## config.mk

```make
export PLATFORM = ihp-sg13g2
export DESIGN_NAME = q_eng_dispatch
export DESIGN_NICKNAME = d
export VERILOG_FILES = /design/src/rtl/q_pkg.sv /design/src/rtl/q_rr_pick.sv /design/src/rtl/q_eng_dispatch.sv
export SDC_FILE = /design/constraint.sdc
export NUM_CORES = 1
export LEC_CHECK = 0
export BUFFER_PORTS_ARGS = -buffer_cell sg13g2_buf_4
export CELL_PAD_IN_SITES_DETAIL_PLACEMENT = 0
export CELL_PAD_IN_SITES_GLOBAL_PLACEMENT = 1
export CORE_UTILIZATION = 45
export DETAILED_ROUTE_END_ITERATION = 10
export PLACE_DENSITY = 0.84
export REMOVE_ABC_BUFFERS = 1
export SETUP_SLACK_MARGIN = 0.5
export SYNTH_ARGS = -nofsm -noshare
export SYNTH_HDL_FRONTEND = slang
export SYNTH_SLANG_ARGS = --single-unit
```

## constraint.sdc

```tcl
create_clock -name clk -period 2.96 [get_ports clk]
set_input_delay 0.148 -clock clk [delete_from_list [all_inputs] [get_ports clk]]
set_output_delay 0.148 -clock clk [all_outputs]
set_load 0.01 [all_outputs]
```

## src/rtl/q_pkg.sv

```systemverilog
// Shared types and default sizing for the q engine dispatch path.
package q_pkg;

    localparam int Q_ENGINES_N = 4;
    localparam int Q_ID_W      = 8;
    localparam int Q_OP_W      = 4;

    // One upstream command as carried on the dispatch interface.
    typedef struct packed {
        logic [Q_ID_W-1:0] id;
        logic [Q_OP_W-1:0] op;
    } cmd_t;

    // Dispatch control: RUN accepts work; DRAIN waits for the array to empty;
    // DRAINED holds the array quiet until the request is withdrawn.
    typedef enum logic [1:0] {
        ST_RUN,
        ST_DRAIN,
        ST_DRAINED
    } disp_state_e;

endpackage

```

## src/rtl/q_rr_pick.sv

```systemverilog
// Combinational round-robin first-idle picker: searches the idle vector
// starting at rr_ptr and wrapping, returns one-hot grant, index and found flag.
module q_rr_pick #(
    parameter int N     = 4,
    parameter int IDX_W = (N > 1) ? $clog2(N) : 1
) (
    input  logic [N-1:0]     idle,
    input  logic [IDX_W-1:0] rr_ptr,
    output logic [N-1:0]     gnt_oh,
    output logic [IDX_W-1:0] gnt_idx,
    output logic             found
);

    // Walk the N positions from rr_ptr upward; the first idle one wins.
    always_comb begin
        int                pos;
        logic [IDX_W-1:0]  p_idx;
        gnt_oh  = '0;
        gnt_idx = '0;
        found   = 1'b0;
        pos     = 0;
        p_idx   = '0;
        for (int k = 0; k < N; k++) begin
            pos = int'(rr_ptr) + k;
            if (pos >= N) pos = pos - N;
            p_idx = IDX_W'(pos);
            if (!found && idle[p_idx]) begin
                found         = 1'b1;
                gnt_oh[p_idx] = 1'b1;
                gnt_idx       = p_idx;
            end
        end
    end

endmodule

```

## src/rtl/q_eng_dispatch.sv

```systemverilog
// Engine dispatch: accepts commands, issues each to one idle engine chosen
// round-robin, tracks per-engine busy until done, and supports quiesce.
module q_eng_dispatch
    import q_pkg::*;
#(
    parameter  int ENGINES_N = Q_ENGINES_N,
    parameter  int ID_W      = Q_ID_W,
    parameter  int OP_W      = Q_OP_W,
    localparam int IDX_W     = (ENGINES_N > 1) ? $clog2(ENGINES_N) : 1,
    localparam int CNT_W     = $clog2(ENGINES_N + 1)
) (
    input  logic                 clk,
    input  logic                 arst_n,
    input  logic                 cmd_vld,
    input  logic [ID_W-1:0]      cmd_id,
    input  logic [OP_W-1:0]      cmd_op,
    output logic                 cmd_rdy,
    output logic [ENGINES_N-1:0] eng_issue_vld,
    output logic [ID_W-1:0]      eng_issue_id,
    output logic [OP_W-1:0]      eng_issue_op,
    input  logic [ENGINES_N-1:0] eng_done,
    input  logic                 drain_req,
    output logic                 drained,
    output logic [CNT_W-1:0]     inflight,
    output logic                 err
);

    disp_state_e          state_q, state_d;
    logic [ENGINES_N-1:0] busy_q;
    logic [ENGINES_N-1:0] issue_vld_q;
    logic [IDX_W-1:0]     rr_ptr_q;
    logic [ID_W-1:0]      issue_id_q;
    logic [OP_W-1:0]      issue_op_q;
    logic [CNT_W-1:0]     inflight_q;
    logic                 err_q;
    logic                 drained_q, drained_d;

    logic [ENGINES_N-1:0] idle;
    logic [ENGINES_N-1:0] gnt_oh;
    logic [IDX_W-1:0]     gnt_idx;
    logic [IDX_W-1:0]     rr_ptr_nxt;
    logic                 found;
    logic                 accept;
    logic [ENGINES_N-1:0] done_ok;
    logic [ENGINES_N-1:0] done_bad;
    logic [CNT_W-1:0]     n_done;

    assign idle = ~busy_q;

    q_rr_pick #(
        .N     (ENGINES_N),
        .IDX_W (IDX_W)
    ) u_pick (
        .idle    (idle),
        .rr_ptr  (rr_ptr_q),
        .gnt_oh  (gnt_oh),
        .gnt_idx (gnt_idx),
        .found   (found)
    );

    assign accept     = cmd_vld & cmd_rdy;
    // A done only counts against an engine that is actually busy; anything
    // else is a protocol error and must not disturb the bookkeeping.
    assign done_ok    = eng_done & busy_q;
    assign done_bad   = eng_done & ~busy_q;
    assign rr_ptr_nxt = (gnt_idx == IDX_W'(ENGINES_N - 1)) ? '0 : gnt_idx + IDX_W'(1);

    // Number of legitimate completions this cycle.
    always_comb begin
        n_done = '0;
        for (int i = 0; i < ENGINES_N; i++) begin
            if (done_ok[i]) n_done = n_done + CNT_W'(1);
        end
    end

    // FSM state register.
    always_ff @(posedge clk or negedge arst_n) begin
        if (!arst_n) state_q <= ST_RUN;
        else         state_q <= state_d;
    end

    // FSM next state; withdrawing drain_req always wins over reaching idle.
    always_comb begin
        state_d = state_q;
        case (state_q)
            ST_RUN:     if (drain_req) state_d = ST_DRAIN;
            ST_DRAIN: begin
                if (!drain_req)                                   state_d = ST_RUN;
                else if (busy_q == '0 && issue_vld_q == '0)       state_d = ST_DRAINED;
            end
            ST_DRAINED: if (!drain_req) state_d = ST_RUN;
            default:    state_d = ST_RUN;
        endcase
    end

    // FSM outputs; cmd_rdy looks only at registered state, never cmd_vld.
    always_comb begin
        cmd_rdy   = (state_q == ST_RUN) && found;
        drained_d = (state_d == ST_DRAINED);
    end

    // drained is registered so it lines up with the DRAINED state itself.
    always_ff @(posedge clk or negedge arst_n) begin
        if (!arst_n) drained_q <= 1'b0;
        else         drained_q <= drained_d;
    end

    // Busy/issue/pointer/counter datapath; issue fields hold when idle.
    always_ff @(posedge clk or negedge arst_n) begin
        if (!arst_n) begin
            busy_q      <= '0;
            issue_vld_q <= '0;
            rr_ptr_q    <= '0;
            issue_id_q  <= '0;
            issue_op_q  <= '0;
            inflight_q  <= '0;
            err_q       <= 1'b0;
        end else begin
            busy_q      <= (busy_q & ~done_ok) | (accept ? gnt_oh : '0);
            issue_vld_q <= accept ? gnt_oh : '0;
            inflight_q  <= inflight_q + CNT_W'(accept) - n_done;
            err_q       <= err_q | (|done_bad);
            if (accept) begin
                issue_id_q <= cmd_id;
                issue_op_q <= cmd_op;
                rr_ptr_q   <= rr_ptr_nxt;
            end
        end
    end

    assign eng_issue_vld = issue_vld_q;
    assign eng_issue_id  = issue_id_q;
    assign eng_issue_op  = issue_op_q;
    assign inflight      = inflight_q;
    assign err           = err_q;
    assign drained       = drained_q;

endmodule

```

# Word-level counts from Yosys, hierarchy flattened
# Cells that the tools add are included.
# word_totals
reg_bits	29
# op_classes
addsub	13
magnitude_cmp	12
eq_ne	4
muxes	43
bitwise	11
reduce_logical	16
# op_table
operator	n
2-bit 2-to-1 mux	13
4-bit 2-to-1 mux	5
4-bit bitwise OR	4
1-bit 2-to-1 mux	13
4-bit AND	3
2-bit by 3-bit < comparator with 1-bit output (second input constant)	4
3-bit by 1-bit adder with 3-bit output (second input constant)	3
3-bit >= comparator (second input constant)	3
1-bit logical AND	9
3-bit 2-to-1 mux	3
1-bit binary-select mux with 2-bit select	4
1-bit demux with 2-bit select	4
2-bit by 1-bit >= comparator with 1-bit output (second input constant)	4
4-bit logical NOT	2
4-bit inverter	2
2-bit by 1-bit subtractor with 2-bit output (second input constant)	4
2-bit by 2-bit adder with 3-bit output (second input constant)	2
2-bit == test (second input constant)	3
2-bit case mux with 3 select lines	1
4-bit OR reduction	1
2-bit by 1-bit adder with 3-bit output (second input constant)	1
3-bit by 1-bit adder with 3-bit output	1
2-bit by 3-bit >= comparator with 1-bit output (second input constant)	1
1-bit logical NOT	3
6 further kinds	6

# Logic depth before layout (Yosys ltp)
# Gate-level depths: netlist of the first run.
# depth
depth_word	18
ltp_mapped	7

# Hierarchy
# Synthesis of the first run repeated with hierarchy kept, for this count alone.
# unflattened
hier_cells	151
area_unflattened_um2	2661.6
# by_module_without_submodules
module	n_inst	cells_each	area_per_inst_um2	seq_area_each_um2
q_eng_dispatch	1	119	2349.5	1371.7
q_rr_pick	1	32	312.1	0.0

# Worst setup path before layout of the first run
# OpenSTA, ideal clock, no wires.
# synth_path
path_type	reg2reg
from	register busy_q[0]
to	register inflight_q[2], in the netlist inflight[2]
setup_ns	0.127
t_arrival_ns	0.975
slack_ns	1.858
stages_incl_launch_ff	8
path_cell_list	dfrbpq_1 buf_8 nand4_1 and3_1 or2_1 xor2_1 o21ai_1 xnor2_1
# synth_between
elab_chain_cells	17
word_cells_on_any_way	31
cone_classes	5 x add/sub; 16 x mux; 3 x bitwise; 7 x reduce/logical
# synth_rtl
item	line_no	rtl
start, declared	q_eng_dispatch.sv:29	logic [ENGINES_N-1:0] busy_q;
start signal, assigned	q_eng_dispatch.sv:119	busy_q <= (busy_q & ~done_ok) | (accept ? gnt_oh : '0);
branches (longest 16 deep; another with 3-bit by 1-bit adder with 3-bit output)	n/a	
3-bit subtractor (*)	q_eng_dispatch.sv:121	inflight_q <= inflight_q + CNT_W'(accept) - n_done;
end signal, assigned	q_eng_dispatch.sv:121	
end, declared	q_eng_dispatch.sv:34	logic [CNT_W-1:0] inflight_q;
# Every way passes the cells marked *. The select of a mux whose other input is x is not followed.
# A chain may end at the register's enable or synchronous reset.

# Final worst setup path of the first run
# layout_path
from	register busy_q[2]
to	register inflight_q[2], in the netlist inflight[2]
# layout_between
elab_chain_cells	17
word_cells_on_any_way	27
cone_classes	3 x add/sub; 14 x mux; 3 x bitwise; 7 x reduce/logical
# layout_rtl
item	line_no	rtl
4-bit inverter	q_eng_dispatch.sv:48	assign idle = ~busy_q;
1-bit binary-select mux with 2-bit select	q_rr_pick.sv:27	if (!found && idle[p_idx]) begin
1-bit 2-to-1 mux (not written as such)	q_rr_pick.sv:27	
1-bit 2-to-1 mux	q_rr_pick.sv:27	
1-bit logical NOT	q_rr_pick.sv:27	
1-bit logical AND	q_rr_pick.sv:27	
1-bit 2-to-1 mux	q_rr_pick.sv:27	
1-bit logical NOT	q_rr_pick.sv:27	
1-bit logical AND	q_rr_pick.sv:27	
1-bit 2-to-1 mux	q_rr_pick.sv:27	
1-bit logical NOT	q_rr_pick.sv:27	
1-bit logical AND	q_rr_pick.sv:27	
1-bit 2-to-1 mux	q_rr_pick.sv:27	
1-bit logical AND	q_eng_dispatch.sv:98	cmd_rdy = (state_q == ST_RUN) && found;
1-bit AND	q_eng_dispatch.sv:61	assign accept = cmd_vld & cmd_rdy;
3-bit by 1-bit adder with 3-bit output	q_eng_dispatch.sv:121	
3-bit subtractor (*)	q_eng_dispatch.sv:121	
# Mark *: on every way between the ends. The rest lies on a longest branch, timed or not. The select of a mux whose other input is x is not followed.

==> flow_summary.ini, run 1 <==
[status]
outcome = complete, no violations

[clock_tree]
cts_max_level = 2
clk_pin_slew_ns = 0.05
root_buffer = buf_4
clock_latency_ns = 0.20
cts_buffers = 5
cts_resized = 0
cts_tree = built
cts_setup_buffers = 0
cts_buffer_depth = 2
cts.sinks = 28
ctsHoldBuffers = 0

[cells_and_area]
fill_cells = 267
final_cell_mix = buf_4 (46), dfrbpq_1 (28), mux2_1 (13), buf_1 (11), nand2_1 (10)
fin_area_sq_mm = 0.00320
diodes = 0
layout-drive-gt1-share_pct = 24.9
mostFrequentLayoutCell = buf_4
area_growth_pct = 25.2
final_nets = 207

[timing]
clock.fmax_ghz = 0.665
finalSetupTns_ns = 0
drv_fanout = 0
finalCritPeriodShare_pct = 50.8
slew_headroom_pct = 91.0
rsz0062_at_grt = false
maxSlewViolCount = 0
hold_viol = 0
setup_viol = 0
period_minus_slack_ns = 1.50
worst_pin_slew_ns = 0.226
finalClockSkew_ns = 0.00416

[worst_setup_path]
slowest_delay_ns = 0.23
cp_max_fo = 7
cp_cell_sequence = buf_1 > and4_1 > nand3b_1 > buf_1 > nor2b_1 > a221oi_1 > o21ai_1 > xnor2_1
crit_end = inflight[2]$_DFF_PN0_
setup.worst_path.start = busy_q[2]$_DFF_PN0_
r2r_slack_ns = 1.46
path_common_cell = buf_1
crit_slowest_cell = dfrbpq_1
crit_path_end_kind = flop
cp_top_family = simple AND/OR/NAND/NOR gates
worstPathRequired_ns = 3.03
worst-r2r-cell-count = 8
cp.depth = 8
arrival_ns = 1.58
reg2reg_from = busy_q[2]$_DFF_PN0_
crit_type = flop to flop
critPathLaunchType = flop
critPathBufInv = 2
worstReg2RegEnd = inflight[2]$_DFF_PN0_

[synthesis]
yosys_warnings = 1
synth.distinct_cells = 27
ys_ff_latch = 28
netlist.area_leader.share_pct = 53.7
synthesis.area_sq_mm = 0.00255
ys_top_cells_by_area = dfrbpq_1 (54%), mux2_1 (9.2%), o21ai_1 (3.2%), nand2_1 (2.8%), xnor2_1 (2.8%)
synth.avg_cell_area_sq_um = 18.9
yosysTopAreaCell = dfrbpq_1
syn_inst = 135
ys_seq_area_share_pct = 53.7

[power_and_ir_drop]
clkPwrFrac_pct = 9.4
combPwrFrac_pct = 36.4
total_power_mw = 1.50
power_density_mw_per_mm2 = 470
ir_drop_uv = 2070
leakage_nw = 162
seqPwrFrac_pct = 54.2
p_switching_mw = 0.401
p_int_mw = 1.10
switching_share_pct = 26.6

[placed_design]
gp_congestion = 0.487
hpwlAfterDp_mm = 3.77
port_buffers = 41
place_area_sq_mm = 0.00313

[routing]
drt_pass1_iterations = 4
wire_per_inst_um = 25.2
drc = 0
detail-route-antenna-nets = 0
viasPerCell = 6.12
drtIter0Drc = 79
routed_wl_mm = 4.66
vias = 1133

[global_route]
gr-total-overflow = 0
antenna_found_initial = 0
grt_pass1_vias = 1124
grt_max_degree = 9
grt_usage_pct = 5.51
grt_pass1_wl_mm = 7.34

[floorplan]
taps = 0
start_util_pct = 47.5
die_area_sq_mm = 0.0122
core-area_sq_mm = 0.00538
rows = 19
fp.dieW_um = 110
ioPinCount = 42
die_y_um = 110

[job]
cap_violations = 0

[hold_path]
min_path_type = primary input to flop
## worst min path at each step
stage | startpoint | to | slack, ns | cells past startpoint
2_1_floorplan | eng_done[1] | busy_q[1]$_DFF_PN0_ | 0.22 | 1
3_3_place_gp | drain_req | drained$_DFF_PN0_ | 0.30 | 3
3_5_place_dp | drain_req | drained$_DFF_PN0_ | 0.30 | 3
4_1_cts | drain_req | drained$_DFF_PN0_ | 0.09 | 3
5_1_grt | drain_req | drained$_DFF_PN0_ | 0.07 | 3
6_report | drain_req | drained$_DFF_PN0_ | 0.1 | 3
## final cells by class
type	instances	area [sq um]	area share, %
multi-input combinational	94	1050	32.7
sequential	28	1370	42.9
timing repair buffer	52	675	21.1
clock buffer	5	72.6	2.27
inverter	6	32.7	1.02
## synthesized netlist by cell type
| cell type | count |
|---|---|
| a21o_1 | 1 |
| a21oi_1 | 7 |
| a221oi_1 | 2 |
| a22oi_1 | 6 |
| and2_1 | 2 |
| and3_1 | 2 |
| and4_1 | 2 |
| buf_1 | 2 |
| buf_2 | 2 |
| buf_8 | 3 |
| dfrbpq_1 | 28 |
| inv_1 | 6 |
| mux2_1 | 13 |
| nand2_1 | 10 |
| nand2b_1 | 7 |
| nand3_1 | 1 |
| nand3b_1 | 1 |
| nand4_1 | 3 |
| nor2_1 | 8 |
| nor2b_1 | 4 |
| nor3_1 | 3 |
| nor4_1 | 2 |
| o21ai_1 | 9 |
| or2_1 | 1 |
| or3_1 | 1 |
| xnor2_1 | 5 |
| xor2_1 | 4 |
## power groups by stage
stage	clock network (mW)	logic (mW)	registers, mW
6_report	0.142	0.548	0.815
5_1_grt	0.161	0.598	0.829
4_1_cts	0.146	0.553	0.817
3_5_place_dp	0	0.550	0.823
3_3_place_gp	0	0.544	0.819
2_1_floorplan	0	0.268	0.844
## layer usage
layer,part of all wire (%),GRT usage [%],wire length (um)
Metal2,50,13.5,2320
Metal3,49,9.07,2300
Metal4,0.77,0,36
Metal5,0,0,0
## worst register-to-register path, stage by stage (launching register included)
cell	delay [ns]
dfrbpq_1	0.23
buf_1	0.17
and4_1	0.21
nand3b_1	0.14
buf_1	0.18
nor2b_1	0.17
a221oi_1	0.11
o21ai_1	0.08
xnor2_1	0.10
## through the flow
stage,hold WS [ns],utilization (%),setup slack [ns],instances
6_report,0.0971,59.5,1.46,185
5_1_grt,0.0731,59.5,1.37,185
4_1_cts,0.0852,59.5,1.47,185
3_5_place_dp,0.298,58.1,1.49,180
3_3_place_gp,0.296,58.1,1.59,180
2_1_floorplan,0.222,-,1.36,128
## flip-flops by register name, indices dropped and copies added, names as in the netlist
| name | count |
|---|---|
| inflight | 3 |
| eng_issue_op | 4 |
| state_q | 1 |
| err | 1 |
| eng_issue_vld | 4 |
| eng_issue_id | 8 |
| drained | 1 |
| busy_q | 4 |
| rr_ptr_q | 2 |
## kinds of logic (layout without fill, tap and decap cells)
family | after synthesis | in the layout | share of synthesized area (%)
buffers and inverters | 13 | 63 | 5.33
flip-flops | 28 | 28 | 53.7
AND/OR/NAND/NOR | 47 | 47 | 16.8
multiplexers | 13 | 13 | 9.23
XOR/XNOR | 9 | 9 | 5.11
AO/OA/AOI/OAI | 25 | 25 | 9.86
(Power assumes the default switching activity.)
==> run 2, diff against run 1 <==
--- a/config.mk
+++ b/config.mk
@@ -8,9 +8,9 @@
 export BUFFER_PORTS_ARGS = -buffer_cell sg13g2_buf_4
 export CELL_PAD_IN_SITES_DETAIL_PLACEMENT = 0
 export CELL_PAD_IN_SITES_GLOBAL_PLACEMENT = 1
-export CORE_UTILIZATION = 45
+export CORE_UTILIZATION = 42
 export DETAILED_ROUTE_END_ITERATION = 10
-export PLACE_DENSITY = 0.84
+export PLACE_DENSITY = 0.79
 export REMOVE_ABC_BUFFERS = 1
 export SETUP_SLACK_MARGIN = 0.5
 export SYNTH_ARGS = -nofsm -noshare
==> constraint.sdc (replaced) <==
create_clock -name clk -period 1.4 [get_ports clk]
set_input_delay 0.07 -clock clk [delete_from_list [all_inputs] [get_ports clk]]
set_output_delay 0.07 -clock clk [all_outputs]
set_load 0.01 [all_outputs]
==> flow_summary.ini, run 2 (same netlist as run 1, synthesis figures left out) <==
[routing]
drtIter0Drc = 132
detail-route-antenna-nets = 0
wire_per_inst_um = 26.4
vias = 1294
drt-metal2-wl_mm = 3.17
drt_pass1_iterations = 4
dr_wl_metal3_mm = 2.32
dr_wl_metal4_um = 216
routed_wl_mm = 5.71
drc = 0
viasPerCell = 5.99

[cells_and_area]
final_nets = 238
layout-drive-gt1-share_pct = 37.5
largest_reg_flops = 8
final_cell_mix = buf_4 (50), dfrbpq_1 (24), buf_1 (23), mux2_1 (13)
regArea_sq_mm = 0.00138
fill_cells = 294
diodes = 0
multi_input_area_sq_mm = 0.00110
mostFrequentLayoutCell = buf_4
fin_area_sq_mm = 0.00368
area_growth_pct = 44.0

[job]
cap_violations = 0

[worst_setup_path]
crit_type = flop to flop
critPathLaunchType = flop
worstPathRequired_ns = 1.47
crit_path_end_kind = flop
cp_max_fo = 8
r2r_slack_ns = 0.24
arrival_ns = 1.23

[floorplan]
ioPinCount = 42
die_area_sq_mm = 0.0128
rows = 20
fp.dieW_um = 113
die_y_um = 113
core-area_sq_mm = 0.00584
start_util_pct = 43.7
taps = 0

[timing]
period_minus_slack_ns = 1.16
slew_headroom_pct = 90.7
setup_viol = 0
worst_pin_slew_ns = 0.233
drv_fanout = 0
rsz0062_at_grt = true
clock.fmax_ghz = 0.860
finalCritPeriodShare_pct = 83.0
finalClockSkew_ns = 0.00852
hold_viol = 0
maxSlewViolCount = 0
finalSetupTns_ns = 0

[clock_tree]
root_buffer = buf_4
cts_buffers = 5
cts_tree = built
clock_latency_ns = 0.19
ctsHoldBuffers = 0
cts_buffer_depth = 2
cts_max_level = 2
cts.sinks = 28
clk_pin_slew_ns = 0.05

[placed_design]
gp_congestion = 0.468
place_area_sq_mm = 0.00315
hpwlAfterDp_mm = 4.21
port_buffers = 41

[status]
outcome = complete, no violations

[global_route]
antenna_found_initial = 0
gr-total-overflow = 0
grt_pass1_wl_mm = 8.55
grt_max_degree = 9
grt_pass1_vias = 1249
grt_usage_pct = 6.14

[power_and_ir_drop]
ir_drop_uv = 5170
power_density_mw_per_mm2 = 960
leakage_nw = 166

[hold_path]
min_path_type = primary input to flop
run 2: power by group:
part / internal (mW) / switching (mW) / total [mW]
logic: 0.882 / 0.609 / 1.49
registers: 1.56 / 0.183 / 1.75
clock network: 0.132 / 0.160 / 0.293
run 2: cell type report:
class / count / area share, %
Sequential cell: 28 / 37.5
Multi-Input combinational cell: 94 / 29.8
Timing Repair Buffer: 83 / 29.7
Clock buffer: 5 / 1.97
Inverter: 6 / 0.986
run 2: path summary, 6_finish.rpt:
check	to	cells past startpoint	start
worst max-delay path	eng_issue_id[4]$_DFFE_PN0P_	8	busy_q[3]$_DFF_PN0_
worst min-delay path	busy_q[1]$_DFF_PN0_	2	eng_done[1]
worst max register to register	eng_issue_id[4]$_DFFE_PN0P_	8	busy_q[3]$_DFF_PN0_
worst min register to register	eng_issue_id[2]$_DFFE_PN0P_	1	eng_issue_id[2]$_DFFE_PN0P_
max in group asynchronous	state_q[0]$_DFF_PN0_	3	arst_n
min in group asynchronous	eng_issue_id[3]$_DFFE_PN0P_	1	arst_n
run 2: routing by layer:
layer	track usage, %	share of wire, %
Metal2	16.9	56
Metal3	8.58	41
Metal4	0.152	3.8
Metal5	0	0
run 2: timing repair:
| action | 4_1_cts | 5_1_grt |
|---|---|---|
| setup buffers | 21 | 9 |
| endpoints found under the setup margin | 27 | 28 |
| pin swaps | 8 | 9 |
| gates resized for setup | 20 | 21 |
run 2: stage by stage:
stage	hold WS, ns	instances	setup WS, ns	total power, mW	utilization [%]
CTS	0.0238	207	0.241	3.37	59.3
detailed placement	0.228	181	0.167	2.93	53.9
global placement	0.219	181	0.196	2.90	53.9
finish	0.0299	216	0.238	3.53	63.0
global route	0.0201	216	0.161	3.73	63.0
floorplan	0.144	128	-0.202	2.35	-
run 2: critical path: stages (launching register included):
cell and delay [ns]:
dfrbpq_2 0.22, buf_1 0.07, and4_1 0.15, nand3b_1 0.09, buf_4 0.11, buf_1 0.07, buf_2 0.08, buf_8 0.08
mux2_1 0.16
==> run 3, diff against run 2 <==
--- a/config.mk
+++ b/config.mk
@@ -5,12 +5,13 @@
 export SDC_FILE = /design/constraint.sdc
 export NUM_CORES = 1
 export LEC_CHECK = 0
+export ABC_AREA = 1
 export BUFFER_PORTS_ARGS = -buffer_cell sg13g2_buf_4
 export CELL_PAD_IN_SITES_DETAIL_PLACEMENT = 0
 export CELL_PAD_IN_SITES_GLOBAL_PLACEMENT = 1
-export CORE_UTILIZATION = 42
+export CORE_UTILIZATION = 41
 export DETAILED_ROUTE_END_ITERATION = 10
-export PLACE_DENSITY = 0.79
+export PLACE_DENSITY = 0.78
 export REMOVE_ABC_BUFFERS = 1
 export SETUP_SLACK_MARGIN = 0.5
 export SYNTH_ARGS = -nofsm -noshare
==> constraint.sdc (replaced) <==
create_clock -name clk -period 1.1 [get_ports clk]
set_input_delay 0.055 -clock clk [delete_from_list [all_inputs] [get_ports clk]]
set_output_delay 0.055 -clock clk [all_outputs]
set_load 0.01 [all_outputs]
==> flow_summary.ini, run 3 <==
[status]
outcome = finished, violations left
violations = negative setup slack

[worst_setup_path]
crit_path_end_kind = flop
worstPathRequired_ns = 1.17
r2r_slack_ns = -0.25
critPathLaunchType = flop
arrival_ns = 1.41
path_common_cell = o21ai_1
crit_type = flop to flop
setup.worst_path.start = rr_ptr_q[0]$_DFFE_PN0P_
worst-r2r-cell-count = 13
cp_max_fo = 4
cp_cell_sequence = buf_2 > o21ai_1 > buf_1 > nand2b_2 > nand2_2 > buf_2 > nand2_2 > buf_1 > o21ai_1 > nand2_1 > a21oi_2 > inv_1 > o21ai_1
worstReg2RegEnd = busy_q[0]$_DFF_PN0_
crit_slowest_cell = dfrbpq_2
slowest_delay_ns = 0.22
reg2reg_from = rr_ptr_q[0]$_DFFE_PN0P_

[power_and_ir_drop]
p_switching_mw = 1.67
seqPwrFrac_pct = 41.5
switching_share_pct = 31.1
clkPwrFrac_pct = 6.9
ir_drop_uv = 7170
power_density_mw_per_mm2 = 1330
p_int_mw = 3.70
leakage_nw = 177
combPwrFrac_pct = 51.7

[routing]
drt_pass1_iterations = 4
wire_per_inst_um = 21.7
viasPerCell = 5.36
drc = 0
detail-route-antenna-nets = 0
routed_wl_mm = 6.11
vias = 1511
drtIter0Drc = 94

[synthesis]
synth.distinct_cells = 25
synth_most_common_cell = nand2_1
ys.flop_type = dfrbpq_1
netlist.area_leader.share_pct = 50.8
ys_seq_area_share_pct = 50.8
yosys_warnings = 1
synthesis.area_sq_mm = 0.00270
syn_inst = 172
ys_top_cells_by_area = dfrbpq_1 (51%), nand2_1 (9.7%), mux2_1 (8.1%), inv_1 (4.6%), o21ai_1 (4.0%)
synth.avg_cell_area_sq_um = 15.7
synthTopCellsByCount = nand2_1 (36), dfrbpq_1 (28), inv_1 (23), mux2_1 (12), o21ai_1 (12)
ys_ff_latch = 28
yosysTopAreaCell = dfrbpq_1

[global_route]
grt_pass1_wl_mm = 9.84
grt_usage_pct = 6.39
gr-total-overflow = 0
grt_max_degree = 9
grt_pass1_vias = 1543
antenna_found_initial = 0

[timing]
finalClockSkew_ns = 0.00233
hold_viol = 0
rsz0062_at_grt = true
setup_ws_ns = -0.246
maxSlewViolCount = 0
slew_headroom_pct = 91.3
finalCritPeriodShare_pct = 122
drv_fanout = 0
period_minus_slack_ns = 1.35
setup_viol = 26
clock.fmax_ghz = 0.743
worst_pin_slew_ns = 0.218

[floorplan]
fp.dieW_um = 116
start_util_pct = 42.1
die_area_sq_mm = 0.0135
taps = 0
rows = 21
ioPinCount = 42
core-area_sq_mm = 0.00640
die_y_um = 116

[hold_path]
hold_end = busy_q[3]$_DFF_PN0_
min_path_type = primary input to flop
holdPathStages = 2
worstHoldStart = eng_done[3]

[placed_design]
gp_congestion = 0.544
hpwlAfterDp_mm = 4.94
dpl.cell_count = 263
place_ws_ns = -0.302
place_area_sq_mm = 0.00367
port_buffers = 41

[cells_and_area]
layout-drive-gt1-share_pct = 35.8
final_cell_mix = buf_1 (52), buf_4 (45), dfrbpq_1 (23), nand2_1 (20), inv_1 (19)
largest_reg_flops = 8
final_nets = 304
mostFrequentLayoutCell = buf_1
area_growth_pct = 50.2
fin_area_sq_mm = 0.00405
final_core_util_pct = 63.3
diodes = 0
final_cells = 282
fill_cells = 340

[clock_tree]
clk_pin_slew_ns = 0.05
cts_buffers = 5
clock_latency_ns = 0.19
cts_max_level = 2
cts_buffer_depth = 2
cts_tree = built
root_buffer = buf_4
cts.sinks = 28

[job]
cap_violations = 0
-- run 3: power groups by stage --
stage	Sequential, mW	Clock (mW)	Combinational, mW
finish	2.23	0.369	2.78
global route	2.27	0.414	3.07
CTS	2.22	0.379	2.51
detailed placement	2.23	0	2.28
global placement	2.22	0	2.23
floorplan	2.29	0	1.04
-- run 3: timing repair --
item | in CTS | in global routing
hold endpoints to repair | 0 | 1
setup buffers | 8 | 5
pin swaps | 7 | 11
gates resized for setup | 24 | 22
endpoints found under the setup margin | 30 | 31
hold buffers | 0 | 1
-- run 3: kinds of logic after synthesis --
family / Yosys count / synth area share, %
DFF: 28 / 50.8
muxes: 12 / 8.07
buffers and inverters: 28 / 7.20
and+or+nand+nor: 73 / 22.1
AOI/OAI and AO/OA: 27 / 9.61
xor gates and xnor gates: 4 / 2.15
-- run 3: routing by layer --
metal,track usage (%),wire [um]
Metal3,9.57,2570
Metal2,17.0,3340
Metal5,0,0
Metal4,0,201
-- run 3: worst max path at each step --
stage	end	slack (ns)	cells after the start
after floorplan	inflight[2]$_DFF_PN0_	-0.63	10
after global placement	busy_q[2]$_DFF_PN0_	-0.26	10
after detailed placement	busy_q[2]$_DFF_PN0_	-0.30	10
after CTS	busy_q[3]$_DFF_PN0_	-0.19	12
after global routing	busy_q[3]$_DFF_PN0_	-0.37	11
final	busy_q[0]$_DFF_PN0_	-0.25	13
-- run 3: worst max-delay path, delay by kind of cell, from the launching register on --
kind | cells | cell delay, ns
flops | 1 | 0.22
buf+inv | 5 | 0.41
simple gates | 4 | 0.26
compound gates | 4 | 0.34
-- run 3: per-stage QoR --
stage	power, mW	TNS [ns]	hold WS (ns)
3_3_place_gp	4.45	-3.59	0.211
4_1_cts	5.12	-3.27	0.0114
6_report	5.38	-5.20	0.0149
5_1_grt	5.74	-7.97	0.0150
2_1_floorplan	3.33	-9.67	0.129
3_5_place_dp	4.51	-5.03	0.219
-- run 3: final cells by class --
| class | instances | area, sq um | area share, % |
|---|---|---|---|
| clock buffer | 5 | 72.6 | 1.79 |
| inverter | 25 | 147 | 3.63 |
| multi-input combinational | 116 | 1230 | 30.4 |
| sequential | 28 | 1380 | 34.1 |
| timing repair buffer | 108 | 1220 | 30.1 |
